## src/rtl/sap1_if.sv

```systemverilog
// Control-sequencer bus for the SAP-1 controller: instruction/run inputs in,
// ring state and the twelve-signal control word out.
interface sap1_if;
  logic [3:0] opcode;
  logic       run;
  logic       step;
  logic [5:0] t_state;
  logic       cp;
  logic       ep;
  logic       lm_n;
  logic       ce_n;
  logic       li_n;
  logic       ei_n;
  logic       la_n;
  logic       ea;
  logic       su;
  logic       eu;
  logic       lb_n;
  logic       lo_n;
  logic       hlt;
  logic       instr_done;

  // master = the controller; slave = the datapath / IR side that feeds it
  modport master (
    input  opcode, run, step,
    output t_state, cp, ep, lm_n, ce_n, li_n, ei_n, la_n, ea, su, eu,
           lb_n, lo_n, hlt, instr_done
  );

  modport slave (
    output opcode, run, step,
    input  t_state, cp, ep, lm_n, ce_n, li_n, ei_n, la_n, ea, su, eu,
           lb_n, lo_n, hlt, instr_done
  );
endinterface

```

## src/rtl/sap1_controller.sv

```systemverilog
// SAP-1 controller-sequencer: six-state one-hot ring with free-run or
// single-step advance, combinational control-word decode and a sticky halt.
module sap1_controller (
  input  logic   clk,
  input  logic   rst,
  sap1_if.master bus
);

  typedef enum logic [5:0] {
    T1 = 6'b000001,
    T2 = 6'b000010,
    T3 = 6'b000100,
    T4 = 6'b001000,
    T5 = 6'b010000,
    T6 = 6'b100000
  } t_state_e;

  localparam logic [3:0] OP_LDA = 4'b0000;
  localparam logic [3:0] OP_ADD = 4'b0001;
  localparam logic [3:0] OP_SUB = 4'b0010;
  localparam logic [3:0] OP_OUT = 4'b1110;
  localparam logic [3:0] OP_HLT = 4'b1111;

  typedef struct packed {
    logic cp;
    logic ep;
    logic lm_n;
    logic ce_n;
    logic li_n;
    logic ei_n;
    logic la_n;
    logic ea;
    logic su;
    logic eu;
    logic lb_n;
    logic lo_n;
  } ctrl_t;

  localparam ctrl_t CTRL_IDLE = '{
    cp: 1'b0, ep: 1'b0, lm_n: 1'b1, ce_n: 1'b1, li_n: 1'b1, ei_n: 1'b1,
    la_n: 1'b1, ea: 1'b0, su: 1'b0, eu: 1'b0, lb_n: 1'b1, lo_n: 1'b1
  };

  t_state_e ring;
  logic     halted;
  logic     step_q;
  logic     done_q;
  logic     step_rise;
  logic     adv;
  ctrl_t    cw;

  assign step_rise = bus.step & ~step_q;
  assign adv       = ~halted & (bus.run | step_rise);

  // NOTE: sequential state uses non-blocking (<=) so every register samples
  // pre-edge values; the combinational decode below uses blocking (=).
  always_ff @(posedge clk or posedge rst) begin
    if (rst) begin
      ring   <= T1;
      halted <= 1'b0;
      step_q <= 1'b0;
      done_q <= 1'b0;
    end else begin
      step_q <= bus.step;
      done_q <= adv && (ring == T6);
      if (adv) begin
        case (ring)
          T1: ring <= T2;
          T2: ring <= T3;
          T3: ring <= T4;
          T4: begin
            ring <= T5;
            if (bus.opcode == OP_HLT) halted <= 1'b1;
          end
          T5: ring <= T6;
          default: ring <= T1;
        endcase
      end
    end
  end

  // NOTE: cw gets its idle value first so every path assigns it and no latch
  // is inferred for the states/opcodes that drive nothing.
  always_comb begin
    cw = CTRL_IDLE;
    // rst gates the word directly so an abort silences the bus mid-cycle
    if (!rst && !halted) begin
      case (ring)
        T1: begin
          cw.ep   = 1'b1;
          cw.lm_n = 1'b0;
        end
        T2: cw.cp = 1'b1;
        T3: begin
          cw.ce_n = 1'b0;
          cw.li_n = 1'b0;
        end
        T4: begin
          if (bus.opcode == OP_LDA || bus.opcode == OP_ADD || bus.opcode == OP_SUB) begin
            cw.ei_n = 1'b0;
            cw.lm_n = 1'b0;
          end else if (bus.opcode == OP_OUT) begin
            cw.ea   = 1'b1;
            cw.lo_n = 1'b0;
          end
        end
        T5: begin
          if (bus.opcode == OP_LDA) begin
            cw.ce_n = 1'b0;
            cw.la_n = 1'b0;
          end else if (bus.opcode == OP_ADD || bus.opcode == OP_SUB) begin
            cw.ce_n = 1'b0;
            cw.lb_n = 1'b0;
          end
        end
        T6: begin
          if (bus.opcode == OP_ADD || bus.opcode == OP_SUB) begin
            cw.eu   = 1'b1;
            cw.su   = (bus.opcode == OP_SUB);
            cw.la_n = 1'b0;
          end
        end
        default: ;
      endcase
    end
  end

  assign bus.t_state    = ring;
  assign bus.hlt        = halted;
  assign bus.instr_done = done_q;
  assign bus.cp         = cw.cp;
  assign bus.ep         = cw.ep;
  assign bus.lm_n       = cw.lm_n;
  assign bus.ce_n       = cw.ce_n;
  assign bus.li_n       = cw.li_n;
  assign bus.ei_n       = cw.ei_n;
  assign bus.la_n       = cw.la_n;
  assign bus.ea         = cw.ea;
  assign bus.su         = cw.su;
  assign bus.eu         = cw.eu;
  assign bus.lb_n       = cw.lb_n;
  assign bus.lo_n       = cw.lo_n;

endmodule

```

## src/flat_wrapper.sv

```systemverilog
// flat-port wrapper written by rule: the top's interface ports become plain ports
module sap1_controller_flat 
  (clk, rst, bus_opcode, bus_run, bus_step, bus_t_state, bus_cp, bus_ep, bus_lm_n, bus_ce_n, bus_li_n, bus_ei_n, bus_la_n, bus_ea, bus_su, bus_eu, bus_lb_n, bus_lo_n, bus_hlt, bus_instr_done);
  sap1_if bus_i ();
  input  logic clk;
  input  logic rst;
  input wire logic [$bits(bus_i.opcode)-1:0] bus_opcode;
  input wire logic [$bits(bus_i.run)-1:0] bus_run;
  input wire logic [$bits(bus_i.step)-1:0] bus_step;
  output wire logic [$bits(bus_i.t_state)-1:0] bus_t_state;
  output wire logic [$bits(bus_i.cp)-1:0] bus_cp;
  output wire logic [$bits(bus_i.ep)-1:0] bus_ep;
  output wire logic [$bits(bus_i.lm_n)-1:0] bus_lm_n;
  output wire logic [$bits(bus_i.ce_n)-1:0] bus_ce_n;
  output wire logic [$bits(bus_i.li_n)-1:0] bus_li_n;
  output wire logic [$bits(bus_i.ei_n)-1:0] bus_ei_n;
  output wire logic [$bits(bus_i.la_n)-1:0] bus_la_n;
  output wire logic [$bits(bus_i.ea)-1:0] bus_ea;
  output wire logic [$bits(bus_i.su)-1:0] bus_su;
  output wire logic [$bits(bus_i.eu)-1:0] bus_eu;
  output wire logic [$bits(bus_i.lb_n)-1:0] bus_lb_n;
  output wire logic [$bits(bus_i.lo_n)-1:0] bus_lo_n;
  output wire logic [$bits(bus_i.hlt)-1:0] bus_hlt;
  output wire logic [$bits(bus_i.instr_done)-1:0] bus_instr_done;
  assign bus_i.opcode = bus_opcode;
  assign bus_i.run = bus_run;
  assign bus_i.step = bus_step;
  assign bus_t_state = bus_i.t_state;
  assign bus_cp = bus_i.cp;
  assign bus_ep = bus_i.ep;
  assign bus_lm_n = bus_i.lm_n;
  assign bus_ce_n = bus_i.ce_n;
  assign bus_li_n = bus_i.li_n;
  assign bus_ei_n = bus_i.ei_n;
  assign bus_la_n = bus_i.la_n;
  assign bus_ea = bus_i.ea;
  assign bus_su = bus_i.su;
  assign bus_eu = bus_i.eu;
  assign bus_lb_n = bus_i.lb_n;
  assign bus_lo_n = bus_i.lo_n;
  assign bus_hlt = bus_i.hlt;
  assign bus_instr_done = bus_i.instr_done;
  sap1_controller u_core (.clk(clk), .rst(rst), .bus(bus_i));
endmodule
```

## config.mk

```make
export PLATFORM = ihp-sg13g2
export DESIGN_NAME = sap1_controller_flat
export DESIGN_NICKNAME = d
export VERILOG_FILES = /design/src/rtl/sap1_if.sv /design/src/rtl/sap1_controller.sv /design/src/flat_wrapper.sv
export SDC_FILE = /design/constraint.sdc
export NUM_CORES = 1
export LEC_CHECK = 0
export BUFFER_PORTS_ARGS = -buffer_cell sg13g2_buf_2
export CAP_MARGIN = 20
export CORE_AREA = 25 25 88 91
export CTS_CLUSTER_DIAMETER = 100
export DETAILED_ROUTE_END_ITERATION = 6
export DIE_AREA = 0 0 113 116
export GPL_TIMING_DRIVEN = 0
export PLACE_DENSITY = 0.58
export SYNTH_ARGS = -nofsm -noshare
export SYNTH_HDL_FRONTEND = slang
export SYNTH_SLANG_ARGS = --single-unit
export TNS_END_PERCENT = 1
```

## constraint.sdc

```tcl
create_clock -name clk -period 1.2 [get_ports clk]
set_clock_uncertainty 0.1 [all_clocks]
set_input_delay 0.24 -clock clk [delete_from_list [all_inputs] [get_ports clk]]
set_output_delay 0.24 -clock clk [all_outputs]
set_load 0.01 [all_outputs]
```

==> results.tsv, run 1 <==
metric	value	unit
setup_viol	12	
cellPowerDensity	703	nW/µm²
io_buffers	27	
crit_family	simple AND/OR/NAND/NOR gates	
worstSetupPathType	reg2out	
drv_fanout	0	
drv_slew	0	
layout-drive-gt1-share	45.7	%
worst_pin_slew	159	ps
rsz0062_at_grt	true	
synthFlopType	dfrbpq_1	
critPathLaunchType	register	
cp_slowest_stage_delay	200	ps
clkSinkCount	9	
h-tree-depth	1	
ys_seq_elements	9	
synth_comb_area_leader	simple AND/OR/NAND/NOR gates	
num_vias	715	
fin_crit_sh	112	%
yosysSeqAreaShare	40.0	%
cp_slowest_cell	dfrbpq_2	
grt_max_degree	9	
yosys.area_share.simple	39.1	%
cp_max_fo	6	
clkLatencyLatePin	160	ps
clockBufferDepth	2	
cts_buffers	3	
root_buffer	buf_2	
coreArea	4010	µm²
wl_metal3	1.50	mm
netlist_area	1100	µm²
worst_ep_required_time	860	ps
antenna_found_initial	0	
via_per_inst	5.63	
vdd_drop_max	0.00276	V
remaining_drc_errors	0	
dieArea	13100	µm²
fin_ws	-147	ps
synth-xor-area-share	2.63	%
rows	17	
routed_wirelength	3.25	mm
status	finished, violations left	
nets	136	
synthCells	78	
critPathBufInv	3	
metal2_length	1.71	mm
drtAntennaViolNets	0	
synthDominantCellAreaShare	40.0	%
synth_top_area_cell	dfrbpq_1	
syn_nets	86	
synth_compound_area_share	8.39	%
cts_tree	done	
ios	28	
dieHeight	116	µm
arrival	1010	ps
die_w	113	µm
initial_core_util	27.5	%
holdCritPathClass	in2reg	
hold_viol_final	0	
fmax	743	MHz
fin_total_pwr	1.13	mW
yosys_warnings	1	
hold_buffers	0	
ys_top_cells_by_area	dfrbpq_1 40%, nand2_1 7.9%, nor2_1 6.6%, o21ai_1 5.8%, mux2_1 4.9%	
wl_metal4	35	µm
post-route-cell-area	1610	µm²
total_leakage_power	154	nW
firstDrtPassIters	4	
n_antenna_cell	0	
routedWlPerCell	25.6	µm
cp_cell_sequence	buf_8, nor4_2, buf_1, and3_1, and2_1, buf_2	
post-synth-top-count-cell	nand2_1	
slew_headroom	93.7	%
maxCapViolCount	0	
grt.overflow.total	0	
avgSynthCellArea	14.1	µm²
synthTopCellsByCount	12 x nand2_1, 10 x nor2_1, 9 x dfrbpq_1	
grt_pass1_vias	772	
path_clk_slew	60	ps
grt_pass1_wl	5.00	mm
endpoint_kind	output port	
grt_usage	3.51	%
post-dp-hpwl	2.46	mm
period_needed	1350	ps
drt-initial-drc-count	30	
dpl_cell_area	1370	µm²
area_delta_synth_final	46.4	%
tap-cell-count	0	
yosysUniqueCellTypes	26	
synthMuxAreaShare	4.93	%
violations	setup timing	
gp_congestion	0.523	
==> layout make-up <==
type                    instances  area, µm²
flip-flops and latches          9        452
clock buffers                   3       27.2
repair buffers                 46        419
clock inverters                 1       5.44
inverters                       6       34.5
plain buffers                   1       7.26
fillers                       279       2400
multi-input cells              61        670
==> final timing paths <==
| kind | endpoint | start | slack [ps] | cells past startpoint |
|---|---|---|---|---|
| max | bus_cp | u_core.bus.t_state[3]$_DFFE_PP0P_ | -150 | 6 |
| min in group asynchronous | u_core.bus.t_state[3]$_DFFE_PP0P_ | rst | 240 | 2 |
| min | u_core.step_q$_DFF_PP0_ | bus_step | 70 | 1 |
| min reg2reg | u_core.bus.t_state[1]$_DFFE_PP0P_ | u_core.bus.t_state[1]$_DFFE_PP0P_ | 250 | 2 |
| max in group asynchronous | u_core.step_q$_DFF_PP0_ | rst | 590 | 3 |
| max reg2reg | u_core.bus.hlt$_DFFE_PP0P_ | u_core.bus.t_state[0]$_DFFE_PP1P_ | 120 | 6 |
==> timing repair <==
action                                  4_1_cts  5_1_grt
setup buffers                                16        1
pin swaps                                     7        5
resized for setup                            24        5
endpoints found under the setup margin       13       12
hold endpoints to repair                      0        0
==> metal layers <==
metal | global-route usage, % | share of wire [%] | vias to the layer above
Metal5 | 0 | 0 | -
Metal4 | 0 | 1.1 | 0
Metal3 | 5.91 | 46 | 10
Metal2 | 8.33 | 53 | 330
Metal1 | - | - | 375
==> report_power, final <==
group / switching, mW / total [mW] / internal, mW
Sequential: 0.0467 / 0.541 / 0.494
Clock: 0.0682 / 0.121 / 0.0523
Combinational: 0.252 / 0.473 / 0.222
==> logic make-up (layout without fill, tap and decap cells) <==
logic type	count (synthesis)	count (layout)
flops	9	9
compound gates	10	10
buf+inv	8	57
xor+xnor	2	2
simple gates	46	46
mux	3	3
==> worst register-to-register path: cells and delay by family, from the launching register on <==
kind / cells / stage delay, ps
buf+inv: 2 / 180
flops: 1 / 200
simple gates: 4 / 500
==> per-stage QoR <==
step | util [%] | hold WS (ps) | TNS, ps | setup slack (ps) | std cells
after global routing | 40.3 | 57.0 | -2250 | -231 | 127
after floorplan | - | 172 | 0 | 3.52 | 78
after global placement | 33.6 | 235 | -934 | -176 | 105
after CTS | 40.2 | 66.7 | -1290 | -137 | 127
after detailed placement | 34.2 | 239 | -1950 | -275 | 108
final | 40.3 | 69.5 | -1290 | -147 | 127
==> state kept, by name (all words and copies together), names as in the netlist <==
name / cells
u_core.bus.hlt: 1
u_core.bus.t_state: 6
u_core.step_q: 1
u_core.bus.instr_done: 1
==> cells in the final DEF, fill, tap and decap left out, types with 2 or more instances in the layout <==
cell	n
o21ai_1	7
mux2_1	3
dfrbpq_2	6
nor4_2	2
buf_1	14
xor2_1	2
nand3b_1	2
nor2_1	4
buf_4	2
a21oi_1	2
nand2_2	2
inv_1	6
nor2b_1	2
nor3_2	3
dfrbpq_1	3
nor4_1	3
nor2_2	6
nand2_1	10
buf_2	33
nand4_1	3
No activity file was read; power rests on OpenSTA's default activity.
==> run 2, diff against run 1 <==
--- a/config.mk
+++ b/config.mk
@@ -12,6 +12,6 @@
 export DETAILED_ROUTE_END_ITERATION = 6
 export DIE_AREA = 0 0 113 116
-export GPL_TIMING_DRIVEN = 0
 export PLACE_DENSITY = 0.58
+export SLEW_MARGIN = 20
 export SYNTH_ARGS = -nofsm -noshare
 export SYNTH_HDL_FRONTEND = slang
==> constraint.sdc (replaced) <==
create_clock -name clk -period 1.2 [get_ports clk]
set_clock_uncertainty 0.1 [all_clocks]
set_input_delay 0.3 -clock clk [delete_from_list [all_inputs] [get_ports clk]]
set_output_delay 0.3 -clock clk [all_outputs]
set_load 0.01 [all_outputs]
==> run 2 against run 1 <==
Net effect: worst hold slack improved by 61 ps; die area unchanged; total power increased by 3.6%; clock power about the same; cell area increased by 7.2%; the run still ends with setup timing unresolved; via count increased by 2.1%; flip-flop and latch count unchanged; combinational power increased by 13%; global-route usage decreased by 0.15 points.
==> results.tsv, run 2 (synthesis results as in run 1) <==
metric	value	unit
status	finished, violations left	
violations	setup timing	
post-dp-hpwl	2.70	mm
io_buffers	27	
initial_core_util	27.5	%
largest_register_ffs	6	
drt-initial-drc-count	39	
h-tree-depth	1	
clkSinkCount	9	
grt_pass1_wl	4.84	mm
busiest_layer	Metal2	
cp_max_fo	4	
path_clk_slew	50	ps
ff2ff_path_depth	6	
num_vias	730	
arrival	970	ps
slew_headroom	91.5	%
worstHoldStart	bus_step	
hold_buffers	0	
endpoint_kind	output port	
cellPowerDensity	679	nW/µm²
n_antenna_cell	0	
whs_path_depth	1	
area_delta_synth_final	56.9	%
hold_end	u_core.step_q$_DFF_PP0_	
grt_max_degree	9	
layout-drive-gt1-share	36.1	%
die_w	113	µm
period_needed	1370	ps
worst_ep_required_time	800	ps
total_leakage_power	147	nW
tap-cell-count	0	
maxCapViolCount	0	
clockBufferDepth	2	
coreArea	4010	µm²
cp_slowest_stage_delay	200	ps
wl_metal4	34	µm
fin_total_pwr	1.18	mW
gr-usage-metal2	8.83	%
hold_viol_final	0	
rows	17	
remaining_drc_errors	0	
post-route-cell-area	1730	µm²
gp_congestion	0.503	
rsz0062_at_grt	true	
nets	156	
worst_pin_slew	213	ps
drv_slew	0	
cp_common_cell	buf_2	
root_buffer	buf_2	
nFillCells	271	
via_per_inst	4.97	
use_metal3	4.98	%
cts_buffers	3	
fin_crit_sh	114	%
metal2_length	1.83	mm
clkLatencyLatePin	160	ps
firstDrtPassIters	4	
worstSetupPathType	reg2out	
critPathLaunchType	register	
dpl_cell_area	1620	µm²
dieArea	13100	µm²
routed_wirelength	3.18	mm
drv_fanout	0	
reg2reg_slack	180	ps
grt_pass1_vias	758	
wl_metal3	1.32	mm
drtAntennaViolNets	0	
dieHeight	116	µm
grt_use_metal4	0	%
antenna_found_initial	0	
ios	28	
routedWlPerCell	21.6	µm
fin_ws	-168	ps
r2r_start	u_core.bus.t_state[0]$_DFFE_PP1P_	
fmax	731	MHz
grt.overflow.total	0	
reg2reg_to	u_core.bus.instr_done$_DFF_PP0_	
cp_slowest_cell	dfrbpq_2	
final_cell_mix	34 x buf_2, 34 x buf_1, 11 x nand2_1	
grt_usage	3.36	%
vdd_drop_max	0.00576	V
setup_viol	12	
cts_tree	done	
cp_cell_sequence	nor2b_2, buf_2, nand4_1, nor3_1, buf_2	
holdCritPathClass	in2reg	
==> run 2: area by class of cell <==
type / instances / area [µm²] / area share (%)
multi-input combinational: 61 / 655 / 37.8
inverter: 6 / 36.3 / 2.10
sequential: 9 / 450 / 26.0
clock buffer: 3 / 27.2 / 1.57
timing repair buffer: 67 / 557 / 32.2
clock inverter: 1 / 5.44 / 0.314
==> run 2: stage by stage <==
step | setup WS, ps | cells | setup TNS (ps) | utilization [%] | hold slack, ps
floorplan | -26.0 | 78 | -26.0 | - | 228
global placement | -88.3 | 141 | -492 | 40.4 | 244
detailed placement | -110 | 141 | -661 | 40.4 | 252
CTS | -192 | 147 | -1840 | 42.8 | 125
global route | -261 | 147 | -2760 | 43.2 | 111
finish | -168 | 147 | -1660 | 43.2 | 131
==> run 2: worst max path at each step <==
stage               depth (start not counted)                              start        to
floorplan                                   4  u_core.bus.t_state[0]$_DFFE_PP1P_  bus_lo_n
global placement                            6                      bus_opcode[2]  bus_ce_n
detailed placement                          6                      bus_opcode[2]  bus_ce_n
CTS                                         6  u_core.bus.t_state[0]$_DFFE_PP1P_  bus_ce_n
global route                                5  u_core.bus.t_state[5]$_DFFE_PP0P_  bus_la_n
finish                                      5  u_core.bus.t_state[0]$_DFFE_PP1P_    bus_su
==> run 2: per-layer routing <==
| layer | share of wire [%] | vias up |
|---|---|---|
| Metal3 | 42 | 8 |
| Metal1 | - | 414 |
| Metal2 | 57 | 308 |
| Metal4 | 1.1 | 0 |
| Metal5 | 0 | - |
==> run 2: worst max-delay path: cells and delay by family (launching register included) <==
family	cells	cell delay [ps]
DFF	1	200
buffers and inverters	2	220
and+or+nand+nor	3	390
==> run 2: timing repair <==
action / 4_1_cts / 5_1_grt
setup buffers: 2 / 0
gates resized for setup: 10 / 3
setup endpoints to repair: 12 / 12
pin swaps: 2 / 5
endpoints found under the hold margin: 0 / 0
==> run 2: report_power, final <==
part,internal [mW],total (mW),switching [mW]
logic,0.261,0.534,0.273
clock network,0.0522,0.118,0.0658
registers,0.492,0.524,0.0321
total,0.804,1.18,0.371
==> run 3, diff against run 2 <==
--- a/config.mk
+++ b/config.mk
@@ -13,4 +13,5 @@
 export DIE_AREA = 0 0 113 116
 export PLACE_DENSITY = 0.58
+export SETUP_SLACK_MARGIN = 0.2
 export SLEW_MARGIN = 20
 export SYNTH_ARGS = -nofsm -noshare
==> constraint.sdc (replaced) <==
create_clock -name clk -period 1.2 [get_ports clk]
set_clock_uncertainty 0.1 [all_clocks]
set_input_delay 0.12 -clock clk [delete_from_list [all_inputs] [get_ports clk]]
set_output_delay 0.12 -clock clk [all_outputs]
set_load 0.01 [all_outputs]
==> run 3 against run 2 <==
Net effect: non-clock buffer count down 27; sequential share of layout area up 3.3 points; final cell count down 18%; the run still ends with setup timing unresolved; largest cell class unchanged; maximum frequency up 13%; sequential power up 0.8%; worst hold slack worse by 33 ps; via count down 7.8%; combinational power down 19%; global-route usage about the same; count of clock-buffer cells in the layout unchanged; cell area down 11%; critical path type unchanged; total power down 8.5%.
==> results.tsv, run 3 (synthesis results as in run 1) <==
metric	value	unit
status	finished, violations left	
violations	setup timing	
routed_wirelength	3.14	mm
utilization	38.3	%
die_w	113	µm
power_switching	0.345	mW
cp_max_fo	5	
worst_ep_required_time	980	ps
h-tree-depth	1	
cp_cell_sequence	nor2b_2, nand4_1, buf_2, or3_2, buf_8	
coreArea	4010	µm²
grt_pass1_vias	666	
clkSinkCount	9	
initial_core_util	27.5	%
ios	28	
rows	17	
post-dp-hpwl	2.47	mm
nFillCells	273	
layout-drive-gt1-share	40.0	%
fin_total_pwr	1.08	mW
clockBufferDepth	2	
num_vias	673	
final_common_cell	buf_2	
vdd_drop_max	0.00584	V
arrival	990	ps
grt_usage	3.40	%
routedWlPerCell	26.1	µm
area_delta_synth_final	39.3	%
drtAntennaViolNets	0	
dieHeight	116	µm
remaining_drc_errors	0	
critPathLaunchType	register	
power.share.switching	32.1	%
endpoint_kind	output port	
clkLatencyLatePin	160	ps
register_area	450	µm²
dp_slack	105	ps
via_per_inst	5.61	
slew_headroom	90.5	%
drv_slew	0	
drv_fanout	0	
path_clk_slew	60	ps
p_int	0.730	mW
setup_viol	4	
fmax	826	MHz
cp_slowest_stage_delay	190	ps
tap-cell-count	0	
fin_crit_sh	101	%
timing.hold.ws	97.5	ps
grt.overflow.total	0	
combinationalPowerShare	40.0	%
holdCritPathClass	in2async	
drt-initial-drc-count	40	
worst_pin_slew	238	ps
io_buffers	27	
rsz0062_at_grt	true	
antenna_found_initial	0	
n_antenna_cell	0	
period_needed	1210	ps
wl_metal4	57	µm
wl_metal3	1.16	mm
firstDrtPassIters	4	
fin_ws	-11.2	ps
cts_tree	done	
grt_max_degree	9	
dpl_cell_area	1390	µm²
clockPowerShare	10.9	%
pwr-share-seq	49.1	%
largest_register_ffs	6	
worstSetupPathType	reg2out	
final_cell_mix	32 x buf_2, 12 x nand2_1, 9 x buf_1	
post-route-cell-area	1540	µm²
maxCapViolCount	0	
grt_pass1_wl	4.90	mm
root_buffer	buf_2	
nets	129	
dieArea	13100	µm²
metal2_length	1.92	mm
multi_input_area	651	µm²
cts_buffers	3	
total_leakage_power	160	nW
cellPowerDensity	700	nW/µm²
gp_congestion	0.491	
cp_slowest_cell	dfrbpq_2	
hold_viol_final	0	
[run 3: changes by cell type in the layout (fill, tap and decap cells not counted)]
cell           change
buf_1             -25
buf_8              +1
buf_2              -2
inv_1              +1
buf_4              -2
nand2_1            +1
nand2_2            -1
inv_2              -1
dlygate4sd3_1      +1
[run 3: cell type report]
cell class                      count  area share (%)
Clock buffer                        3            1.77
Clock inverter                      1           0.354
Inverter                            6            2.24
Multi-Input combinational cell     61            42.4
Sequential cell                     9            29.3
Timing Repair Buffer               40            24.0
[run 3: power by group through the flow]
stage / Sequential (mW) / Clock [mW] / Combinational, mW
floorplan: 0.539 / 0 / 0.228
global placement: 0.537 / 0 / 0.373
detailed placement: 0.540 / 0 / 0.377
CTS: 0.528 / 0.120 / 0.426
global route: 0.534 / 0.133 / 0.480
finish: 0.528 / 0.117 / 0.430
[run 3: through the flow]
| step | TNS, ps | std cells |
|---|---|---|
| 2_1_floorplan | 0 | 78 |
| 4_1_cts | -15.8 | 120 |
| 5_1_grt | -652 | 120 |
| 3_5_place_dp | 0 | 111 |
| 3_3_place_gp | 0 | 111 |
| 6_report | -21.5 | 120 |
[run 3: final timing paths]
| check | start | endpoint | slack (ps) | cells past startpoint |
|---|---|---|---|---|
| max | u_core.bus.t_state[0]$_DFFE_PP1P_ | bus_ei_n | -10 | 5 |
| min | rst | u_core.step_q$_DFF_PP0_ | 100 | 2 |
| max reg2reg | u_core.bus.t_state[0]$_DFFE_PP1P_ | u_core.bus.hlt$_DFFE_PP0P_ | 170 | 5 |
| min reg2reg | u_core.bus.t_state[2]$_DFFE_PP0P_ | u_core.bus.t_state[2]$_DFFE_PP0P_ | 260 | 1 |
| max in group asynchronous | rst | u_core.bus.instr_done$_DFF_PP0_ | 600 | 3 |
| min in group clk | bus_opcode[2] | u_core.bus.hlt$_DFFE_PP0P_ | 150 | 4 |
[run 3: critical path, delay by kind of cell, from the launching register on]
kind	cells	cell delay (ps)
buffers and inverters	2	200
DFF	1	190
and+or+nand+nor	3	440
[run 3: timing repair]
action                     in CTS  in global routing
hold endpoints to repair        1                  0
hold buffers                    1                  0
pin swaps                      12                 11
resized for setup              12                  2
setup buffers                   4                  0
setup endpoints to repair      15                 16
[run 3: metal layers]
layer	up-vias	GRT usage, %	part of all wire, %
Metal3	12	4.76	37
Metal2	301	9.28	61
Metal4	0	0	1.8
Metal1	360	-	-
Metal5	-	0	0
